File: src/rtl/uart_pkg.sv
// Shared types and constants for the UART receive controller slice.
// Latency: n/a (declarations only).
// Backpressure: n/a.
package uart_pkg;

  localparam int BYTE_W    = 8;
  localparam int DEPTH_DEF = 4;

  typedef enum logic [1:0] {
    IDLE      = 2'd0,
    ACK       = 2'd1,
    WAIT_DROP = 2'd2
  } rx_state_e;

  typedef logic [BYTE_W-1:0] byte_t;

endpackage

File: src/rtl/uart_rx_ctrl_if.sv
// Bundles the receiver handshake (req/data/ack) and the consumer valid/ready stream.
// Latency: n/a (wires only).
// Backpressure: out_ready from the consumer; rcv_ack paces the receiver.
interface uart_rx_ctrl_if;
  import uart_pkg::*;

  logic  rcv_req;
  byte_t rcv_data;
  logic  rcv_ack;
  logic  out_valid;
  byte_t out_data;
  logic  out_ready;

  // Controller side: answers the receiver and sources the byte stream.
  modport master (
    input  rcv_req,
    input  rcv_data,
    output rcv_ack,
    output out_valid,
    output out_data,
    input  out_ready
  );

  // Environment side: receiver plus byte consumer.
  modport slave (
    output rcv_req,
    output rcv_data,
    input  rcv_ack,
    input  out_valid,
    input  out_data,
    output out_ready
  );

endinterface

File: src/rtl/rx_byte_fifo.sv
// DEPTH x 8 synchronous FIFO with separate occupancy counter.
// Latency: a push is visible at the head one cycle later (no bypass).
// Backpressure: push accepted when not full or when a pop happens the same cycle.
module rx_byte_fifo
  import uart_pkg::*;
#(
  parameter int DEPTH = DEPTH_DEF,
  parameter int CW    = $clog2(DEPTH + 1)
) (
  input  logic          clk,
  input  logic          rst_n,
  input  logic          push,
  input  byte_t         push_dat,
  input  logic          pop,
  output byte_t         pop_dat,
  output logic [CW-1:0] count,
  output logic          full,
  output logic          empty
);

  localparam int AW = $clog2(DEPTH);

  byte_t         mem_q [DEPTH];
  logic [AW-1:0] wr_ptr_q, wr_ptr_d;
  logic [AW-1:0] rd_ptr_q, rd_ptr_d;
  logic [CW-1:0] count_q, count_d;
  logic          wr_en, rd_en;

  assign full  = (count_q == CW'(DEPTH));
  assign empty = (count_q == '0);

  // Pop on empty is ignored; full still accepts a push when the head leaves this cycle.
  assign rd_en = pop & ~empty;
  assign wr_en = push & (~full | rd_en);

  // Pointer and occupancy next-state; pointers wrap naturally at power-of-2 depth.
  always_comb begin
    wr_ptr_d = wr_ptr_q;
    rd_ptr_d = rd_ptr_q;
    count_d  = count_q;
    if (wr_en) wr_ptr_d = wr_ptr_q + AW'(1);
    if (rd_en) rd_ptr_d = rd_ptr_q + AW'(1);
    case ({wr_en, rd_en})
      2'b10:   count_d = count_q + CW'(1);
      2'b01:   count_d = count_q - CW'(1);
      default: count_d = count_q;
    endcase
  end

  // Pointer and counter registers.
  always_ff @(posedge clk or negedge rst_n) begin
    if (!rst_n) begin
      wr_ptr_q <= '0;
      rd_ptr_q <= '0;
      count_q  <= '0;
    end else begin
      wr_ptr_q <= wr_ptr_d;
      rd_ptr_q <= rd_ptr_d;
      count_q  <= count_d;
    end
  end

  // Storage array; contents deliberately not reset.
  always_ff @(posedge clk) begin
    if (wr_en) mem_q[wr_ptr_q] <= push_dat;
  end

  assign pop_dat = mem_q[rd_ptr_q];
  assign count   = count_q;

endmodule

File: src/rtl/uart_rx_ctrl.sv
// Gates the UART receiver, acks each byte once, buffers bytes and flags overruns.
// Latency: captured byte appears on out_valid/out_data the cycle after capture.
// Backpressure: out_ready pops the FIFO; a capture into a full FIFO without a pop is dropped.
module uart_rx_ctrl
  import uart_pkg::*;
#(
  parameter int DEPTH = DEPTH_DEF,
  parameter int CW    = $clog2(DEPTH + 1)
) (
  input  logic            clk,
  input  logic            clr_n,
  input  logic            en,
  output logic            rx_clr,
  uart_rx_ctrl_if.master  bus,
  output logic [CW-1:0]   fifo_count,
  output logic            overrun,
  input  logic            ovr_clr
);

  rx_state_e state_q, state_d;
  logic      rcv_ack_q, rcv_ack_d;
  logic      rx_clr_q, rx_clr_d;
  logic      overrun_q, overrun_d;
  logic      capture, pop, drop;
  logic      fifo_full, fifo_empty;

  // FSM state register.
  always_ff @(posedge clk or negedge clr_n) begin
    if (!clr_n) state_q <= IDLE;
    else        state_q <= state_d;
  end

  // Next state: one capture per req pulse, ack must be seen low before the next req.
  always_comb begin
    state_d = state_q;
    if (!en) begin
      state_d = IDLE;
    end else begin
      case (state_q)
        IDLE:      if (bus.rcv_req)  state_d = ACK;
        ACK:       if (!bus.rcv_req) state_d = WAIT_DROP;
        WAIT_DROP: state_d = IDLE;
        default:   state_d = IDLE;
      endcase
    end
  end

  // FSM outputs: capture strobe and registered ack derived from the next state.
  always_comb begin
    capture   = (state_q == IDLE) & en & bus.rcv_req;
    rcv_ack_d = (state_d == ACK);
  end

  assign pop  = ~fifo_empty & bus.out_ready;
  assign drop = capture & fifo_full & ~pop;

  // Receiver clear follows enable; overrun is sticky with set taking priority over clear.
  always_comb begin
    rx_clr_d  = ~en;
    overrun_d = overrun_q;
    if (drop)         overrun_d = 1'b1;
    else if (ovr_clr) overrun_d = 1'b0;
  end

  // Registered control outputs.
  always_ff @(posedge clk or negedge clr_n) begin
    if (!clr_n) begin
      rcv_ack_q <= 1'b0;
      rx_clr_q  <= 1'b1;
      overrun_q <= 1'b0;
    end else begin
      rcv_ack_q <= rcv_ack_d;
      rx_clr_q  <= rx_clr_d;
      overrun_q <= overrun_d;
    end
  end

  rx_byte_fifo #(
    .DEPTH (DEPTH),
    .CW    (CW)
  ) u_fifo (
    .clk      (clk),
    .rst_n    (clr_n),
    .push     (capture),
    .push_dat (bus.rcv_data),
    .pop      (pop),
    .pop_dat  (bus.out_data),
    .count    (fifo_count),
    .full     (fifo_full),
    .empty    (fifo_empty)
  );

  assign bus.rcv_ack   = rcv_ack_q;
  assign bus.out_valid = ~fifo_empty;
  assign rx_clr        = rx_clr_q;
  assign overrun       = overrun_q;

endmodule

File: src/flat_wrapper.sv
// flat-port wrapper written by rule: the top's interface ports become plain ports
module uart_rx_ctrl_flat import uart_pkg::*;
#(
  parameter int DEPTH = DEPTH_DEF,
  parameter int CW    = $clog2(DEPTH + 1)
)
  (clk, clr_n, en, rx_clr, fifo_count, overrun, ovr_clr, bus_rcv_req, bus_rcv_data, bus_rcv_ack, bus_out_valid, bus_out_data, bus_out_ready);
  uart_rx_ctrl_if bus_i ();
  input  logic clk;
  input  logic clr_n;
  input  logic en;
  output logic rx_clr;
  output logic [CW-1:0] fifo_count;
  output logic overrun;
  input  logic ovr_clr;
  input wire logic [$bits(bus_i.rcv_req)-1:0] bus_rcv_req;
  input wire logic [$bits(bus_i.rcv_data)-1:0] bus_rcv_data;
  output wire logic [$bits(bus_i.rcv_ack)-1:0] bus_rcv_ack;
  output wire logic [$bits(bus_i.out_valid)-1:0] bus_out_valid;
  output wire logic [$bits(bus_i.out_data)-1:0] bus_out_data;
  input wire logic [$bits(bus_i.out_ready)-1:0] bus_out_ready;
  assign bus_i.rcv_req = bus_rcv_req;
  assign bus_i.rcv_data = bus_rcv_data;
  assign bus_rcv_ack = bus_i.rcv_ack;
  assign bus_out_valid = bus_i.out_valid;
  assign bus_out_data = bus_i.out_data;
  assign bus_i.out_ready = bus_out_ready;
  uart_rx_ctrl #(.DEPTH(DEPTH), .CW(CW)) u_core (.clk(clk), .clr_n(clr_n), .en(en), .rx_clr(rx_clr), .bus(bus_i), .fifo_count(fifo_count), .overrun(overrun), .ovr_clr(ovr_clr));
endmodule
File: config.mk
export PLATFORM = asap7
export DESIGN_NAME = uart_rx_ctrl_flat
export DESIGN_NICKNAME = d
export VERILOG_FILES = /design/src/rtl/uart_pkg.sv /design/src/rtl/uart_rx_ctrl_if.sv /design/src/rtl/rx_byte_fifo.sv /design/src/rtl/uart_rx_ctrl.sv /design/src/flat_wrapper.sv
export SDC_FILE = /design/constraint.sdc
export NUM_CORES = 1
export LEC_CHECK = 0
export BUFFER_PORTS_ARGS = -buffer_cell BUFx2_ASAP7_75t_R
export CORE_MARGIN = 0.75
export CORE_UTILIZATION = 56
export CORNER = BC
export CTS_BUF_LIST = BUFx16f_ASAP7_75t_R
export CTS_CLUSTER_DIAMETER = 10
export CTS_CLUSTER_SIZE = 12
export DETAILED_ROUTE_END_ITERATION = 10
export PLACE_DENSITY_LB_ADDON = 0.25
export SYNTH_ARGS = -nofsm -noshare
export SYNTH_HDL_FRONTEND = slang
export SYNTH_SLANG_ARGS = --single-unit
File: constraint.sdc
# times in ps, capacitances in fF
create_clock -name clk -period 360 [get_ports clk]
set_input_delay 0 -clock clk [delete_from_list [all_inputs] [get_ports clk]]
set_output_delay 0 -clock clk [all_outputs]
set_load 3 [all_outputs]
==> impl_metrics.py, run 1 <==
metrics = {
    "placement": {
        "io_buffers": 28,
        "post-place-ws_ps": 153.5,
        "dpl.hpwl_um": 329.6,
        "gp_congestion": 0.5153,
        "placedInstanceArea_um2": 33.40,
    },
    "run_status": {
        "violations": "hold timing",
        "status": "finished, violations left",
    },
    "floorplanning": {
        "dieArea_um2": 80.07,
        "ios": 29,
        "rows": 27,
        "die_h_um": 8.948,
        "core-area_um2": 53.93,
        "start_util_pct": 57.61,
        "dieWidth_um": 8.948,
    },
    "critical_path": {
        "end_kind": "output pin",
        "cp.arrival_ps": 244,
        "worstSetupPathType": "reg2out",
        "crit_chain": "OA211x2, AO21x1, BUFx2",
        "r2r_setup_slack_ps": 151,
        "worst-path-buf-inv": 1,
        "crit_path_top_delay_cell": "DFFASRHQNx1",
        "critPathTopFamily": "flip-flops",
        "crit_path_max_fanout": 33,
        "max_stage_delay_ps": 117,
        "critPathRequiredTime_ps": 360,
        "cp-start-kind": "register",
    },
    "sta": {
        "fmax_mhz": 4105,
        "fin_ws_ps": 116.4,
        "slew_headroom_pct": 35.67,
        "whs_ps": -0.3436,
        "post-route-min-period_ps": 243.6,
        "rsz0062_at_grt": "false",
        "worst_slew_pin_slew_ps": 205.9,
        "setup_tns_ps": 0,
        "finalSetupViolCount": 0,
        "final.setup_skew_ps": 1.726,
        "min_period_over_period_pct": 67.66,
        "timing_hold_violations_final": 1,
        "slew_viol_final": 0,
    },
    "power_and_ir_drop": {
        "switching_power_w": 0.0003858,
        "leakagePower_nw": 20.78,
        "power.internal_w": 0.0007446,
        "pwr-share-clk_pct": 20.4,
        "peakVddDrop_mv": 6.644,
        "pwr-share-comb_pct": 40.1,
        "p_sw_share_pct": 34.13,
        "seqPwrFrac_pct": 39.5,
        "pwr_density_cell_nw_per_um2": 29840,
    },
    "cts": {
        "cts_buffers": 5,
        "ctsLongestPathBuffers": 2,
        "htree_levels": 2,
        "cts_setup_buffers": 0,
        "cts.root.buffer_cell": "BUFx16f",
        "clock_latency_ps": 31,
        "clkSlewWorstSetupHoldPaths_ps": 9,
        "numClockSinks": 43,
        "cts_tree": "built",
    },
    "detailed_routing": {
        "drtAntennaViolNets": 0,
        "drc_errors": 0,
        "drt-total-wl_um": 500,
        "wl_per_cell_um": 1.433,
        "drt_first_pass_iters": 3,
        "viasPerCell": 6.074,
        "via_count": 2120,
        "drt_iter0_drc": 34,
    },
    "grt": {
        "grt_overflow": 0,
        "grt_pass1_vias": 1946,
        "grt_pass1_wl_um": 841,
        "grt_usage_pct": 8.313,
        "grt_max_degree": 34,
    },
    "layout": {
        "fin_area_um2": 37.88,
        "fin_nets": 308,
        "n_antenna_cell": 0,
        "drive_gt1_share_pct": 39.32,
        "final_cell_mix": "BUFx2 (61), AO21x1 (32), DFFHQNx1 (32)",
        "area_delta_synth_final_pct": 21.91,
        "layout_commonest_cell": "BUFx2",
    },
    "logic_synthesis": {
        "ys_seq_elements": 43,
        "ys_seq_area_share_pct": 43.45,
        "synth_area_um2": 31.07,
        "ys_types": 33,
        "yosys_warnings": 1,
        "postSynthAreaPerCell_um2": 0.1339,
        "syn_inst": 232,
    },
    "worst_hold_path": {
        "hold_path.class": "in2reg",
    },
    "flow_run": {
        "drv.max_cap_violation_count": 0,
    },
}
-- metal layers --
metal | global-route usage (%) | routed length (um) | vias to the layer above
M4 | 2.890 | 34 | 26
M5 | 1.927 | 14 | 0
M1 | - | - | 877
M6 | 0 | 0 | 0
M3 | 16.61 | 246 | 83
M2 | 18.99 | 204 | 1134
M7 | 0 | 0 | -
-- path summary, 6_finish.rpt --
| kind | cells after the start | to | from |
|---|---|---|---|
| setup / recovery | 3 | bus_out_data[6] | u_core.u_fifo.rd_ptr_q[1] |
| hold / removal | 3 | u_core.u_fifo.mem_q[1][6] | bus_rcv_data[6] |
| setup reg to reg | 3 | u_core.u_fifo.mem_q[2][5] | u_core.u_fifo.wr_ptr_q[1] |
| hold reg to reg | 1 | u_core.bus.rcv_ack | u_core.state_q[1] |
| max in group asynchronous | 4 | u_core.rx_clr | clr_n |
| min in group asynchronous | 4 | u_core.u_fifo.count[0] | clr_n |
-- flip-flops by register name, indices dropped and copies added (netlist names) --
signal and flops:
u_core.u_fifo.wr_ptr_q 2, u_core.u_fifo.mem_q 32, u_core.rx_clr 1, u_core.u_fifo.rd_ptr_q 2, u_core.bus.rcv_ack 1, u_core.overrun 1, u_core.u_fifo.count 3, u_core.state_q 1
-- per-stage QoR --
stage / cells / util [%] / hold slack (ps) / power, W
4_1_cts: 348 / 70.10 / 0.1553 / 0.001133
5_1_grt: 349 / 70.24 / 0.3520 / 0.001166
3_5_place_dp: 308 / 61.94 / 4.741 / 0.0008950
6_report: 349 / 70.24 / -0.3436 / 0.001130
2_1_floorplan: 242 / - / -25.79 / 0.0008417
3_3_place_gp: 308 / 61.94 / 4.784 / 0.0008908
-- worst reg2reg max path, stage by stage (launching register included) --
cell         delay [ps]
DFFASRHQNx1          86
INVx1                63
AND2x4               37
AO21x2               18
-- cells in the mapped netlist --
cell	number	area (um^2)
BUFx3	3	0.2624
NAND2x1	10	0.8748
OAI22x1	1	0.1458
OA211x2	13	1.516
INVx1	30	1.312
NOR2x1	27	2.362
OA21x2	4	0.4082
AO32x1	1	0.1166
OR4x1	1	0.1021
BUFx6f	5	0.7290
OR5x1	1	0.1166
OR3x1	1	0.08748
BUFx4f	1	0.1166
AO22x1	1	0.1312
TIEHIx1	1	0.04374
BUFx2	6	0.4374
XOR2x2	1	0.1604
OR2x4	1	0.1166
OR2x2	1	0.08748
AO21x2	15	1.531
NAND2x2	1	0.1458
AND3x1	2	0.1750
XNOR2x2	4	0.6415
DFFASRHQNx1	11	4.170
OR3x4	2	0.2624
AND4x2	2	0.2333
AND2x4	2	0.2916
OAI21x1	1	0.1166
AO21x1	32	2.799
DFFHQNx1	32	9.331
AOI21x1	17	1.983
AND2x2	1	0.08748
BUFx8	1	0.1750
-- power by group through the flow --
stage	clock network [W]	registers (W)	logic, W
detailed placement	0	0.000450	0.000445
CTS	0.000232	0.000447	0.000455
global placement	0	0.000450	0.000441
floorplan	0	0.000392	0.000450
global route	0.000236	0.000454	0.000475
finish	0.000231	0.000446	0.000454
-- final cells by class --
class	instances	area, um^2
Clock buffer	6	1.925
Clock inverter	2	0.1458
Fill cell	285	16.05
Inverter	30	1.312
Multi-Input combinational cell	142	14.49
Sequential cell	43	13.50
Tap cell	54	1.575
Tie cell	11	0.4811
Timing Repair Buffer	61	4.447
-- cell families after synthesis --
family | count (synthesis) | share of synthesized area [%]
xor gates and xnor gates | 5 | 2.581
other | 1 | 0.1408
DFF | 43 | 43.45
AOI/OAI and AO/OA | 85 | 28.16
and+or+nand+nor | 52 | 15.91
buffers and inverters | 46 | 9.761
-- timing repair --
action	4_1_cts	5_1_grt
endpoints found under the setup margin	0	0
hold buffers	32	1
gates resized for setup	0	0
endpoints found under the hold margin	46	2
(Power assumes the default switching activity.)
==> run 2: changes to the inputs <==
--- a/config.mk
+++ b/config.mk
@@ -7,7 +7,7 @@
 export LEC_CHECK = 0
 export BUFFER_PORTS_ARGS = -buffer_cell BUFx2_ASAP7_75t_R
 export CORE_MARGIN = 0.75
-export CORE_UTILIZATION = 56
+export CORE_UTILIZATION = 52
 export CORNER = BC
 export CTS_BUF_LIST = BUFx16f_ASAP7_75t_R
 export CTS_CLUSTER_DIAMETER = 10
==> constraint.sdc (replaced) <==
# times in ps, capacitances in fF
create_clock -name clk -period 215 [get_ports clk]
set_input_delay 0 -clock clk [delete_from_list [all_inputs] [get_ports clk]]
set_output_delay 0 -clock clk [all_outputs]
set_load 3 [all_outputs]
==> impl_metrics.py, run 2 (same netlist as run 1, synthesis figures left out) <==
metrics = {
    "detailed_routing": {
        "viasPerCell": 5.949,
        "drt_iter0_drc": 37,
        "dr_wl_m3_um": 238,
        "via_count": 2118,
        "drtAntennaViolNets": 0,
        "wl_per_cell_um": 1.438,
        "drc_errors": 0,
        "m2Wirelength_um": 216,
        "drt-total-wl_um": 512,
        "top_layer_used": "M5",
        "route.m4.wl_um": 37,
        "drt_first_pass_iters": 2,
    },
    "sta": {
        "slew_headroom_pct": 71.21,
        "final.setup_skew_ps": 1.248,
        "rsz0062_at_grt": "false",
        "post-route-min-period_ps": 186.6,
        "min_period_over_period_pct": 86.81,
        "worst_slew_pin_slew_ps": 92.14,
        "setup_tns_ps": 0,
        "timing_hold_violations_final": 0,
        "fmax_mhz": 5358,
        "fin_ws_ps": 28.37,
        "finalSetupViolCount": 0,
        "slew_viol_final": 0,
    },
    "power_and_ir_drop": {
        "power.internal_w": 0.001209,
        "pwr-share-clk_pct": 17.8,
        "pwr-share-comb_pct": 45.8,
        "peakVddDrop_mv": 11.61,
        "pwr_density_cell_nw_per_um2": 48560,
        "switching_power_w": 0.0006371,
        "p_sw_share_pct": 34.50,
        "seqPwrFrac_pct": 36.3,
        "leakagePower_nw": 20.75,
    },
    "layout": {
        "final_cells": 356,
        "fin_area_um2": 38.02,
        "drive_gt1_share_pct": 39.33,
        "area_delta_synth_final_pct": 22.38,
        "n_antenna_cell": 0,
        "fin_nets": 313,
        "final_cell_mix": "BUFx2 (62), INVx1 (33), AO21x1 (32), DFFHQNx1 (32), NOR2x1 (27)",
        "largest-register": "u_core.u_fifo.mem_q",
        "n_fill_cell": 294,
        "layout_commonest_cell": "BUFx2",
        "largest_reg_flops": 32,
        "fin_util_pct": 65.13,
    },
    "worst_hold_path": {
        "whs_path_depth": 4,
        "hold_path.class": "in2reg",
        "holdCritStartpoint": "bus_out_ready",
        "hold_end": "u_core.u_fifo.count[1]",
    },
    "critical_path": {
        "r2r_setup_slack_ps": 32,
        "critPathRequiredTime_ps": 215,
        "end_kind": "output pin",
        "r2r_end": "u_core.u_fifo.mem_q[1][6]",
        "crit_path_max_fanout": 33,
        "worstRegToRegCells": 4,
        "cp-start-kind": "register",
        "worstSetupPathType": "reg2out",
        "cp.arrival_ps": 187,
        "rr_startpoint": "u_core.state_q[1]",
    },
    "placement": {
        "dpl.hpwl_um": 339.7,
        "gp_congestion": 0.5097,
        "post-place-ws_ps": 30.16,
        "placedInstanceArea_um2": 33.81,
        "io_buffers": 28,
        "placed_cells": 314,
    },
    "cts": {
        "numClockSinks": 43,
        "cts_tree": "built",
        "clock_latency_ps": 31,
        "cts.root.buffer_cell": "BUFx16f",
        "htree_levels": 2,
        "cts_buffers": 5,
        "cts_setup_buffers": 0,
        "clkSlewWorstSetupHoldPaths_ps": 8,
        "ctsLongestPathBuffers": 2,
    },
    "floorplanning": {
        "rows": 28,
        "ios": 29,
        "start_util_pct": 53.22,
        "core-area_um2": 58.38,
        "dieWidth_um": 9.229,
        "die_h_um": 9.229,
        "dieArea_um2": 85.17,
    },
    "flow_run": {
        "drv.max_cap_violation_count": 0,
    },
    "run_status": {
        "status": "completed",
    },
    "grt": {
        "grt_pass1_vias": 1990,
        "grt_usage_pct": 8.022,
        "grt_max_degree": 34,
        "grt_pass1_wl_um": 873,
        "grt_overflow": 0,
    },
}
[run 2: timing repair]
action,CTS,global route
hold endpoints to repair,46,2
endpoints found under the setup margin,0,0
hold buffers,32,2
gates resized for setup,0,0
[run 2: routing by layer]
metal | up-vias | track usage [%]
M7 | - | 0
M6 | 0 | 0
M5 | 0 | 3.990
M4 | 27 | 2.047
M3 | 93 | 14.64
M2 | 1111 | 18.74
M1 | 887 | -
[run 2: layout make-up]
cell class | count | area, um^2 | share of cell area (%)
Clock buffer | 5 | 1.604 | 4.218
Inverter | 30 | 1.312 | 3.451
Multi-Input combinational cell | 142 | 14.49 | 38.11
Tap cell | 56 | 1.633 | 4.294
Sequential cell | 43 | 13.50 | 35.51
Timing Repair Buffer | 66 | 4.870 | 12.81
Tie cell | 11 | 0.4811 | 1.265
Clock inverter | 3 | 0.1312 | 0.3451
[run 2: worst max path at each step]
stage,to,start
after floorplan,u_core.u_fifo.mem_q[1][0],u_core.state_q[1]
after global placement,u_core.u_fifo.mem_q[1][4],u_core.state_q[1]
after detailed placement,u_core.u_fifo.mem_q[1][6],u_core.state_q[1]
after CTS,bus_out_data[0],u_core.u_fifo.rd_ptr_q[1]
after global routing,bus_out_data[0],u_core.u_fifo.rd_ptr_q[1]
final,bus_out_data[2],u_core.u_fifo.rd_ptr_q[1]
[run 2: power groups by stage]
stage                     clock (W)  sequential, W  combinational [W]
after detailed placement          0       0.000677           0.000832
after floorplan                   0       0.000656           0.000753
after CTS                  0.000333       0.000671           0.000850
final                      0.000329       0.000671           0.000846
after global routing       0.000343       0.000679           0.000892
after global placement            0       0.000678           0.000828
[run 2: metrics by stage]
step | hold WS (ps) | total power, W
global route | 2.423 | 0.001914
floorplan | -25.79 | 0.001409
finish | 1.900 | 0.001847
detailed placement | 4.615 | 0.001510
CTS | 0.09496 | 0.001854
global placement | 4.618 | 0.001506
[run 2: critical path, cell delays in order, from the launching register on]
cell	delay (ps)
DFFASRHQNx1	38
BUFx3	37
NAND2x1	9
OA211x2	28
AO21x1	16
BUFx2	17
